### config.mk
export PLATFORM = ihp-sg13g2
export DESIGN_NAME = midi_msg_parser
export DESIGN_NICKNAME = d
export VERILOG_FILES = /design/src/rtl/midi_msg_parser.sv
export SDC_FILE = /design/constraint.sdc
export NUM_CORES = 1
export LEC_CHECK = 0
export BUFFER_PORTS_ARGS = -buffer_cell sg13g2_buf_2
export CELL_PAD_IN_SITES_DETAIL_PLACEMENT = 1
export CELL_PAD_IN_SITES_GLOBAL_PLACEMENT = 1
export CORE_ASPECT_RATIO = 0.6
export CORE_MARGIN = 35
export CORE_UTILIZATION = 52
export CTS_CLUSTER_SIZE = 8
export DETAILED_ROUTE_END_ITERATION = 8
export GPL_TIMING_DRIVEN = 0
export PLACE_DENSITY_LB_ADDON = 0.1
export SETUP_SLACK_MARGIN = 0.2
export SYNTH_ARGS = -nofsm -noshare
export SYNTH_HDL_FRONTEND = slang
export SYNTH_SLANG_ARGS = --single-unit
### constraint.sdc
create_clock -name clock -period 2.62 [get_ports clock]
set_input_delay 0.262 -clock clock [delete_from_list [all_inputs] [get_ports clock]]
set_output_delay 0.262 -clock clock [all_outputs]
set_load 0.01 [all_outputs]
### src/rtl/midi_msg_parser.sv
// MIDI byte-stream parser: assembles channel messages into packed words,
// queues them in a show-ahead FIFO and holds the most recent one.
module midi_msg_parser #(
   parameter int FIFO_DEPTH          = 4,
   parameter bit NOTE_ON_ZERO_AS_OFF = 1'b1,
   localparam int AW = $clog2(FIFO_DEPTH),
   localparam int CW = $clog2(FIFO_DEPTH) + 1
) (
   input  logic          clock,
   input  logic          reset,
   input  logic          byte_valid,
   input  logic [7:0]    byte_data,
   input  logic          msg_pop,
   input  logic          clr_overflow,
   output logic          msg_valid,
   output logic [31:0]   msg_data,
   output logic [CW-1:0] msg_count,
   output logic [31:0]   last_msg,
   output logic          overflow
);

   typedef enum logic [1:0] {
      IDLE,
      WAIT_D1,
      WAIT_D2,
      SYSEX
   } state_t;

   state_t        state;
   logic [7:0]    rs;
   logic          need2;
   logic [7:0]    d1;
   logic [31:0]   mem [FIFO_DEPTH];
   logic [AW-1:0] wr_ptr;
   logic [AW-1:0] rd_ptr;

   logic          is_rt;
   logic          is_sx;
   logic          is_sys;
   logic          is_chan;
   logic          is_data;
   logic          emit;
   logic [7:0]    d1v;
   logic [7:0]    d2v;
   logic [7:0]    st;
   logic [31:0]   emit_msg;
   logic          full;
   logic          pop;
   logic          push;
   logic          drop;

   assign is_rt   = &byte_data[7:3];
   assign is_sx   = byte_data == 8'hF0;
   assign is_sys  = byte_data[7:4] == 4'hF && !is_rt && !is_sx;
   assign is_chan = byte_data[7] && byte_data[7:4] != 4'hF;
   assign is_data = !byte_data[7];

   assign emit = byte_valid && is_data &&
                 ((state == WAIT_D1 && !need2) || state == WAIT_D2);

   assign d1v = (state == WAIT_D2) ? d1 : byte_data;
   assign d2v = (state == WAIT_D2) ? byte_data : 8'h00;

   // Velocity-zero Note On is reported as Note Off; rs keeps the 9n status.
   always_comb begin
      st = rs;
      if (NOTE_ON_ZERO_AS_OFF && rs[7:4] == 4'h9 && d2v == 8'h00)
         st = {4'h8, rs[3:0]};
   end

   assign emit_msg = {8'h00, st, d1v, d2v};

   assign full      = msg_count == CW'(FIFO_DEPTH);
   assign msg_valid = msg_count != '0;
   assign msg_data  = msg_valid ? mem[rd_ptr] : 32'h0;
   assign pop       = msg_pop && msg_valid;
   assign push      = emit && (!full || pop);
   assign drop      = emit && full && !pop;

   always_ff @(posedge clock) begin
      if (push)
         mem[wr_ptr] <= emit_msg;
   end

   always_ff @(posedge clock) begin
      if (!reset) begin
         state     <= IDLE;
         rs        <= 8'h00;
         need2     <= 1'b0;
         d1        <= 8'h00;
         wr_ptr    <= '0;
         rd_ptr    <= '0;
         msg_count <= '0;
         last_msg  <= 32'h0;
         overflow  <= 1'b0;
      end else begin
         if (byte_valid) begin
            unique case (1'b1)
               is_rt: ;
               is_chan: begin
                  rs    <= byte_data;
                  need2 <= !(byte_data[7:4] == 4'hC ||
                             byte_data[7:4] == 4'hD);
                  state <= WAIT_D1;
               end
               is_sx: begin
                  rs    <= 8'h00;
                  state <= SYSEX;
               end
               is_sys: begin
                  rs    <= 8'h00;
                  state <= IDLE;
               end
               is_data: begin
                  case (state)
                     WAIT_D1: begin
                        if (need2) begin
                           d1    <= byte_data;
                           state <= WAIT_D2;
                        end
                     end
                     WAIT_D2: state <= WAIT_D1;
                     default: ;
                  endcase
               end
            endcase
         end

         if (emit)
            last_msg <= emit_msg;
         if (pop)
            rd_ptr <= rd_ptr + 1'b1;
         if (push)
            wr_ptr <= wr_ptr + 1'b1;

         case ({push, pop})
            2'b10:   msg_count <= msg_count + 1'b1;
            2'b01:   msg_count <= msg_count - 1'b1;
            default: ;
         endcase

         if (drop)
            overflow <= 1'b1;
         else if (clr_overflow)
            overflow <= 1'b0;
      end
   end

endmodule

### ihp-sg13g2_excerpts/config.mk
# Some lines of ihp-sg13g2/config.mk
# The design's config.mk overrides what is set with ?=.
export DONT_USE_CELLS += \
sg13g2_lgcp_1 \
sg13g2_sighold \
sg13g2_slgcp_1 \
sg13g2_dfrbp_2
export CORE_MARGIN ?= 17.5
export PLACE_DENSITY ?= 0.65
export MIN_ROUTING_LAYER    ?= Metal2
export MAX_ROUTING_LAYER    ?= Metal5
### ihp-sg13g2_excerpts/tech.lef
# Some lines of ihp-sg13g2/lef/sg13g2_tech.lef
LAYER Metal2
  TYPE ROUTING ;
  DIRECTION VERTICAL ;
  PITCH 0.48 ;
  WIDTH 0.20 ;
END Metal2
LAYER Metal3
  TYPE ROUTING ;
  DIRECTION HORIZONTAL ;
  PITCH 0.42 ;
  WIDTH 0.20 ;
END Metal3
LAYER Metal4
  TYPE ROUTING ;
  DIRECTION VERTICAL ;
  PITCH 0.48 ;
  WIDTH 0.20 ;
END Metal4
LAYER Metal5
  TYPE ROUTING ;
  DIRECTION HORIZONTAL ;
  PITCH 0.42 ;
  WIDTH 0.20 ;
END Metal5
# Some lines of ihp-sg13g2/lef/sg13g2_stdcell.lef
SITE CoreSite
  CLASS CORE ;
  SIZE 0.48 BY 3.78 ;
END CoreSite
### ihp-sg13g2_excerpts/setRC.tcl
# Some lines of ihp-sg13g2/setRC.tcl
# Resistance in kohm and capacitance in pF, per um of wire. Final timing uses extracted values instead.
set_layer_rc -layer Metal2 -resistance 2.53519E-03 -capacitance 1.69121E-04
set_layer_rc -layer Metal3 -resistance 1.54329E-03 -capacitance 1.82832E-04
set_layer_rc -layer Metal4 -resistance 6.31424E-04 -capacitance 1.66454E-04
set_layer_rc -layer Metal5 -resistance 6.84051E-04 -capacitance 8.57431E-05
set_wire_rc -signal -resistance 2.07259E-03 -capacitance 1.73072E-04
set_wire_rc -clock -resistance 2.48603E-03 -capacitance 1.44812E-04
### ihp-sg13g2_excerpts/cells.lib
/* Excerpt of the cell library that the flow read, with its values unchanged. It holds, for a
   selection of cell families, the type with the most total area after synthesis. It also covers
   part of the worst setup path after layout. Some of that path's arcs have their delay table, with
   only the index points near the path's slews and loads. Where several tables fit an arc's edges,
   the slowest sets its delay; tables that set no delay on this path are left out. Further tables
   are examples, with their first few index points only. Other cells, attributes and tables are
   omitted. */
/* ihp-sg13g2/lib/sg13g2_stdcell_typ_1p20V_25C.lib */
library (sg13g2_stdcell_typ_1p20V_25C) {
  delay_model : table_lookup;
  capacitive_load_unit (1,pf);
  leakage_power_unit : "1pW";
  time_unit : "1ns";
  voltage_unit : "1V";
  nom_temperature : 25;
  nom_voltage : 1.2;
  operating_conditions (sg13g2_stdcell_typ_1p20V_25C) {
    process : 1;
    temperature : 25;
    voltage : 1.2;
  }
  lu_table_template (TIMING_DELAY_7x7ds1) {
    variable_1 : input_net_transition;
    variable_2 : total_output_net_capacitance;
  }
  power_lut_template (passive_POWER_7x1ds1) {
    variable_1 : input_transition_time;
  }
  cell (sg13g2_buf_1) {
    area : 7.2576;
    pin (X) {
      direction : "output";
      function : "A";
      timing () {
        related_pin : "A";
        timing_sense : positive_unate;
        timing_type : combinational;
        cell_rise (TIMING_DELAY_7x7ds1) {
          index_1 ("0.0966, 0.174");
          index_2 ("0.0648, 0.108, 0.18, 0.3");
          values ( \
            "0.26469, 0.385024, 0.585176, 0.91895", \
            "0.286279, 0.406452, 0.606907, 0.940268" \
          );
        }
      }
    }
    pin (A) {
      direction : "input";
      capacitance : 0.00226339;
      rise_capacitance : 0.00229273;
      fall_capacitance : 0.00223405;
    }
  }
  cell (sg13g2_buf_2) {
    area : 9.072;
    pin (X) {
      direction : "output";
      function : "A";
      timing () {
        related_pin : "A";
        timing_sense : positive_unate;
        timing_type : combinational;
        cell_rise (TIMING_DELAY_7x7ds1) {
          index_1 ("0.0186, 0.0966, 0.174");
          index_2 ("0.0468, 0.078, 0.1296");
          values ( \
            "0.126202, 0.169967, 0.241918", \
            "0.164723, 0.20844, 0.280341", \
            "0.190429, 0.234213, 0.306203" \
          );
        }
        cell_fall (TIMING_DELAY_7x7ds1) {
          index_1 ("0.0186, 0.0966");
          index_2 ("0.001, 0.0468");
          values ( \
            "0.0610477, 0.122568", \
            "0.0973287, 0.160149" \
          );
        }
      }
    }
    pin (A) {
      direction : "input";
      capacitance : 0.00261926;
      rise_capacitance : 0.002663;
      fall_capacitance : 0.00257552;
    }
  }
  cell (sg13g2_dfrbpq_1) {
    area : 48.9888;
    cell_leakage_power : 510.516;
    pin (Q) {
      direction : "output";
      function : "IQ";
      timing () {
        related_pin : "CLK";
        timing_sense : non_unate;
        timing_type : rising_edge;
        cell_rise (TIMING_DELAY_7x7ds1) {
          index_1 ("0.0186, 0.0966, 0.174");
          index_2 ("0.001, 0.0234");
          values ( \
            "0.156312, 0.221556", \
            "0.193883, 0.259702", \
            "0.219552, 0.28525" \
          );
        }
      }
    }
    pin (CLK) {
      direction : "input";
      capacitance : 0.00276968;
      rise_capacitance : 0.00296935;
      fall_capacitance : 0.00253673;
      internal_power () {
        rise_power (passive_POWER_7x1ds1) {
          index_1 ("0.0186, 0.0966, 0.174");
          values ( \
            "0.0110468, 0.0106605, 0.0106869" \
          );
        }
      }
    }
    pin (D) {
      direction : "input";
      capacitance : 0.00141962;
      rise_capacitance : 0.00140953;
      fall_capacitance : 0.00142972;
    }
    pin (RESET_B) {
      direction : "input";
      capacitance : 0.00508666;
      rise_capacitance : 0.00509659;
      fall_capacitance : 0.00507838;
    }
    ff (IQ,IQN) {
      clear : "RESET_B'";
      clocked_on : "CLK";
      next_state : "D";
    }
  }
  cell (sg13g2_mux2_1) {
    area : 18.144;
    cell_leakage_power : 246.339;
    pin (X) {
      direction : "output";
      function : "(!S*A0)+(S*A1)";
    }
    pin (A0) {
      direction : "input";
      capacitance : 0.00278055;
      rise_capacitance : 0.00282301;
      fall_capacitance : 0.00273808;
    }
    pin (A1) {
      direction : "input";
      capacitance : 0.00288461;
      rise_capacitance : 0.0029269;
      fall_capacitance : 0.00284232;
    }
    pin (S) {
      direction : "input";
      capacitance : 0.00505031;
      rise_capacitance : 0.00509659;
      fall_capacitance : 0.00500403;
    }
  }
  cell (sg13g2_mux4_1) {
    area : 38.1024;
    pin (X) {
      direction : "output";
      function : "(A0*(!S0*!S1))+(A1*(S0*!S1))+(A2*(!S0*S1))+(A3*(S0*S1))";
      timing () {
        related_pin : "S0";
        timing_sense : negative_unate;
        timing_type : combinational;
        when : "(A2 * !A3 * S1)";
        cell_fall (TIMING_DELAY_7x7ds1) {
          index_1 ("0.3294, 0.6408");
          index_2 ("0.001, 0.0234");
          values ( \
            "0.296848, 0.377372", \
            "0.352369, 0.433161" \
          );
        }
      }
    }
    pin (A0) {
      direction : "input";
      capacitance : 0.0027824;
      rise_capacitance : 0.00282588;
      fall_capacitance : 0.00273892;
    }
    pin (A1) {
      direction : "input";
      capacitance : 0.00275974;
      rise_capacitance : 0.00280055;
      fall_capacitance : 0.00271894;
    }
    pin (A2) {
      direction : "input";
      capacitance : 0.00278105;
      rise_capacitance : 0.0028228;
      fall_capacitance : 0.0027393;
    }
    pin (A3) {
      direction : "input";
      capacitance : 0.00284281;
      rise_capacitance : 0.00288339;
      fall_capacitance : 0.00280222;
    }
    pin (S0) {
      direction : "input";
      capacitance : 0.00824878;
      rise_capacitance : 0.00983066;
      fall_capacitance : 0.0066669;
    }
    pin (S1) {
      direction : "input";
      capacitance : 0.00501805;
      rise_capacitance : 0.0050733;
      fall_capacitance : 0.0049628;
    }
  }
  cell (sg13g2_nand2_1) {
    area : 7.2576;
    cell_leakage_power : 81.2456;
    pin (Y) {
      direction : "output";
      function : "!(A*B)";
    }
    pin (A) {
      direction : "input";
      capacitance : 0.00288593;
      rise_capacitance : 0.00292764;
      fall_capacitance : 0.00284422;
    }
    pin (B) {
      direction : "input";
      capacitance : 0.00297812;
      rise_capacitance : 0.00309603;
      fall_capacitance : 0.0028602;
    }
  }
  cell (sg13g2_nor2_1) {
    area : 7.2576;
    cell_leakage_power : 82.9235;
    pin (Y) {
      direction : "output";
      function : "!(A+B)";
    }
    pin (A) {
      direction : "input";
      capacitance : 0.00304068;
      rise_capacitance : 0.00301218;
      fall_capacitance : 0.00306918;
    }
    pin (B) {
      direction : "input";
      capacitance : 0.00291906;
      rise_capacitance : 0.00299277;
      fall_capacitance : 0.00284534;
    }
  }
  cell (sg13g2_nor2b_1) {
    area : 9.072;
    pin (Y) {
      direction : "output";
      function : "!(A+!B_N)";
      timing () {
        related_pin : "B_N";
        timing_sense : positive_unate;
        timing_type : combinational;
        cell_fall (TIMING_DELAY_7x7ds1) {
          index_1 ("0.0186, 0.0966");
          index_2 ("0.001, 0.0234");
          values ( \
            "0.0589287, 0.112919", \
            "0.0923238, 0.147495" \
          );
        }
      }
    }
    pin (A) {
      direction : "input";
      capacitance : 0.00292348;
      rise_capacitance : 0.00299738;
      fall_capacitance : 0.00284958;
    }
    pin (B_N) {
      direction : "input";
      capacitance : 0.00226593;
      rise_capacitance : 0.00229613;
      fall_capacitance : 0.00223574;
    }
  }
  cell (sg13g2_o21ai_1) {
    area : 9.072;
    cell_leakage_power : 126.64;
    pin (Y) {
      direction : "output";
      function : "!((A1+A2)*B1)";
    }
    pin (A1) {
      direction : "input";
      capacitance : 0.00337155;
      rise_capacitance : 0.00346418;
      fall_capacitance : 0.00327892;
    }
    pin (A2) {
      direction : "input";
      capacitance : 0.0033406;
      rise_capacitance : 0.00352754;
      fall_capacitance : 0.00315366;
    }
    pin (B1) {
      direction : "input";
      capacitance : 0.00320963;
      rise_capacitance : 0.00329962;
      fall_capacitance : 0.00311964;
    }
  }
}
# The excerpt's cells in the synthesized netlist
# synth_cell_usage
lib_cell	n	area_um2
dfrbpq_1	148	7250.3
mux2_1	63	1143.1
mux4_1	24	914.5
nand2_1	70	508.0
o21ai_1	53	480.8
nor2_1	43	312.1
nor2b_1	29	263.1
buf_1	35	254.0
buf_2	14	127.0
other types (24)	132	1490.9
total	611	12743.9

# Cell delays on the worst setup path of the routed design
# Extracted parasitics: loads include the wires, and delays are computed at the effective capacitance, not at the whole load.
# layout_path_start
path_type	register to output
launch_clock_arrival_ns	0.3657
# layout_arcs
lib_cell	pins	edge_in_out	wire_delay_in_ns	in_slew_ns	load_cap_pF	arc_delay_ns	t_out_ns
dfrbpq_1	CLK to Q	rise to rise	0.0000	0.0257	0.0092	0.1836	0.5493
buf_2	A to X	rise to rise	0.0001	0.0471	0.0728	0.1761	0.7255
buf_2	A to X	rise to rise	0.0008	0.1542	0.0518	0.1892	0.9155
buf_1	A to X	rise to rise	0.0010	0.1126	0.1122	0.3985	1.3149
mux4_1	S0 to X	rise to fall	0.0008	0.4582	0.0072	0.3421	1.6578
nor2b_1	B_N to Y	fall to fall	0.0001	0.0583	0.0038	0.0828	1.7406
buf_2	A to X	fall to fall	0.0000	0.0515	0.0150	0.0951	1.8357
# layout_path_end
arrival_ns	1.8361
required_ns	2.3580
slack_ns	0.5219

==> impl_results.rst <==
.. list-table::
   :header-rows: 1

   * - Metric
     - Value
   * - Run status
     - finished, violations left
   * - Failing checks
     - fanout limit
   * - Xor and xnor area share after synthesis
     - 0.003417
   * - Final worst path period share
     - 0.8008
   * - Top achievable clock speed
     - 476.6 MHz
   * - Cell depth of the worst flop-to-flop path
     - 11
   * - Post-Syn Area
     - 12740 um2
   * - Synth-to-Final Area Change
     - 28.02%
   * - Uppermost routed layer
     - Metal4
   * - WL Metal4
     - 1113 um
   * - CTS tree
     - built
   * - Reg2reg setup slack
     - 670 ps
   * - Fraction of final layout cells with drive strength greater than 1
     - 0.1618
   * - Core area
     - 23620 um2
   * - Number of antenna violations at the first check in global routing
     - 0
   * - Number of distinct library cell variants in the gate-level netlist after synthesis
     - 33
   * - Clock sink count
     - 148
   * - Chip width
     - 272.1 um
   * - Maximum fanout along the worst path
     - 8
   * - Fraction of the mapped netlist area in compound gates
     - 0.07086
   * - Half-perimeter wire length of the detailed placement result
     - 24620 um
   * - CP Capture Point
     - msg_data[20]
   * - Total iterations of the first detailed-routing run
     - 4
   * - First-pass GRT wire length
     - 49330 um
   * - Leakage component of the power
     - 467.0 nW
   * - Std-Cell Rows
     - 31
   * - Power density cells
     - 385.7 nW/um2
   * - DRT Metal2 WL
     - 17690 um
   * - Detail-routed net length per standard cell
     - 35.68 um
   * - Commonest non-fill, non-tap cells in the layout
     - 148 x sg13g2_dfrbpq_1, 148 x sg13g2_tiehi, 75 x sg13g2_buf_1, 73 x sg13g2_buf_2, 70 x sg13g2_nand2_1
   * - Dominant combinational cell family by area after synthesis
     - multiplexers
   * - Kind of capture point of the worst setup path
     - output port
   * - Remaining DRCs
     - 0
   * - I/O Pins
     - 82
   * - Ratio of routed vias to standard cells
     - 5.865
   * - Total via count in the routed design
     - 5472
   * - Total Negative Setup Slacks
     - 0 ps
   * - Share of synthesized cell area in and, or, nand and nor gates
     - 0.1303
   * - Setup Fix Bufs, Post-CTS
     - 0
   * - Worst endpoint data arrival time
     - 1840 ps
   * - Slew of the pin with the lowest slew margin
     - 470.2 ps
   * - Final Max Slew Viols
     - 0
   * - Startpoint of the lowest-slack register-to-register path
     - state[1]
   * - Via count of the first global-routing pass
     - 6008
   * - Required time of the critical path
     - 2360 ps
   * - Worst setup skew after layout
     - 3.068 ps
   * - Shortest period the worst path allows
     - 2098 ps
   * - Peak supply drop
     - 4.724 mV
   * - Cts hold-fix bufs
     - 0
   * - Category of the critical setup timing path
     - reg2out
   * - Routability Congestion
     - 0.5053
   * - Clk Tree Root Cell
     - sg13g2_buf_8
   * - Grt ovf
     - 0
   * - Detailed router's first-iteration violation count
     - 273
   * - Number of nets at the end of the flow
     - 936
   * - Total CTS buffers
     - 49
   * - Total of max-cap violations
     - 0
   * - Hold WC Path Type
     - in2reg
   * - Hold Fails Final Rpt
     - 0
   * - Worst reg2reg endpoint
     - last_msg[14]
   * - Number of I/O port buffers
     - 59
   * - Effective utilization at floorplan
     - 0.5395
   * - Nature of the critical path startpoint
     - flip-flop
   * - Final setup violation count
     - 0
   * - Overall power of the completed layout
     - 6.292 mW
   * - Synthesis warning total
     - 1
   * - Unrepaired setup endpoints after global routing
     - false
   * - Cells after Synth
     - 611
   * - Remaining max-slew budget at the tightest pin
     - 0.8125
   * - Overall routing resource usage
     - 0.08486
   * - TAP cells
     - 0
   * - # resized after CTS
     - 0
   * - Max Buffers Root-to-Sink
     - 3
   * - Overall routed net length
     - 33290 um
   * - DIE AREA
     - 52040 um2
   * - Clock latency reported for the late side of the worst-skew pair
     - 370 ps
   * - Share of synthesized area spent on multiplexers
     - 0.1615
   * - Metal3 wire length
     - 14480 um
   * - Avg Synthesized Cell Area
     - 20.86 um2
   * - Largest net degree at the start of global routing
     - 17
   * - Die span in y
     - 191.3 um
   * - Number of nets still failing antenna checks after routing
     - 0
   * - Post-synthesis sequential area ratio
     - 0.5689
   * - Number of max-fanout violations in the final report
     - 1
   * - Clock transition at the registers of the reported paths
     - 30 ps
   * - Seq cells post-synth
     - 148
   * - Number of H-tree levels
     - 5
   * - Antenna diode instance count
     - 0
[cells by family after synthesis]
| kind of cell | count (synthesis) |
|---|---|
| compound gates | 96 |
| flops | 148 |
| other cells | 2 |
| mux | 87 |
| simple gates | 198 |
| buf+inv | 77 |
| xor+xnor | 3 |
[routing by layer]
metal,global-route usage,vias to the layer above
Metal5,0,-
Metal4,0.003203,0
Metal3,0.1336,152
Metal2,0.2107,2599
Metal1,-,2721
[where the power goes]
| group | switching (mW) | internal (mW) |
|---|---|---|
| sequential | 0.0477 | 3.22 |
| combinational | 0.186 | 0.191 |
| clock | 0.826 | 1.82 |
| total | 1.06 | 5.23 |
[stage by stage]
| stage | setup WS (ps) | utilization | instances | area, um2 | hold WS, ps |
|---|---|---|---|---|---|
| final | 521.9 | 0.6906 | 933 | 16320 | 104.4 |
| after CTS | 489.1 | 0.6906 | 933 | 16320 | 95.35 |
| after global placement | 1135 | 0.6119 | 832 | 14460 | 263.8 |
| after floorplan | 1481 | - | 773 | 13920 | 254.1 |
| after detailed placement | 794.8 | 0.6242 | 872 | 14750 | 268.3 |
| after global routing | 389.0 | 0.6906 | 933 | 16320 | 95.05 |
[synthesized netlist by cell type, drive strengths merged]
cell	instances	area share
a21o	1	0.0010
a21oi	28	0.020
a221oi	1	0.0011
a22oi	13	0.011
and2	11	0.0078
and3	3	0.0030
buf	70	0.061
dfrbpq	148	0.57
inv	7	0.0030
mux2	63	0.090
mux4	24	0.072
nand2	70	0.040
nand2b	4	0.0033
nand3	5	0.0036
nand3b	1	0.0010
nand4	9	0.0077
nor2	46	0.027
nor2b	32	0.024
nor3	13	0.0093
nor4	3	0.0034
o21ai	53	0.038
or2	1	0.00071
tiehi	1	0.00057
tielo	1	0.00057
xnor2	2	0.0023
xor2	1	0.0011
[how the worst min path moves through the flow]
stage / startpoint / endpoint / slack, ps / cells after the start
global route: byte_data[6] / d1[6] / 100 / 3
CTS: byte_data[6] / d1[6] / 100 / 3
global placement: mem[0][7] / mem[0][7] / 260 / 1
finish: byte_data[6] / d1[6] / 100 / 3
detailed placement: mem[0][7] / mem[0][7] / 270 / 1
floorplan: mem[1][15] / mem[1][15] / 250 / 1
[final cells by class]
class	count	area (um2)
fillers	1401	7308
flip-flops and latches	148	7250
multi-input cells	384	4665
clock buffers	49	1504
tie cells	164	1190
repair buffers	99	825.6
plain buffers	70	776.6
clock inverters	12	65.32
inverters	7	38.10
[critical path, stage by stage, from the launching register on]
cell and delay, ps:
sg13g2_dfrbpq_1 180, sg13g2_buf_2 180, sg13g2_buf_2 190, sg13g2_buf_1 400
sg13g2_mux4_1 340, sg13g2_nor2b_1 80, sg13g2_buf_2 100
[registers in the layout, indices dropped and copies added (netlist names), named ones only]
name,cells
state,2
msg_count,3
d1,7
overflow,1
wr_ptr,2
last_msg,24
mem,96
need2,1
rs,8
rd_ptr,2
Power figures use the tool's default switching activity.
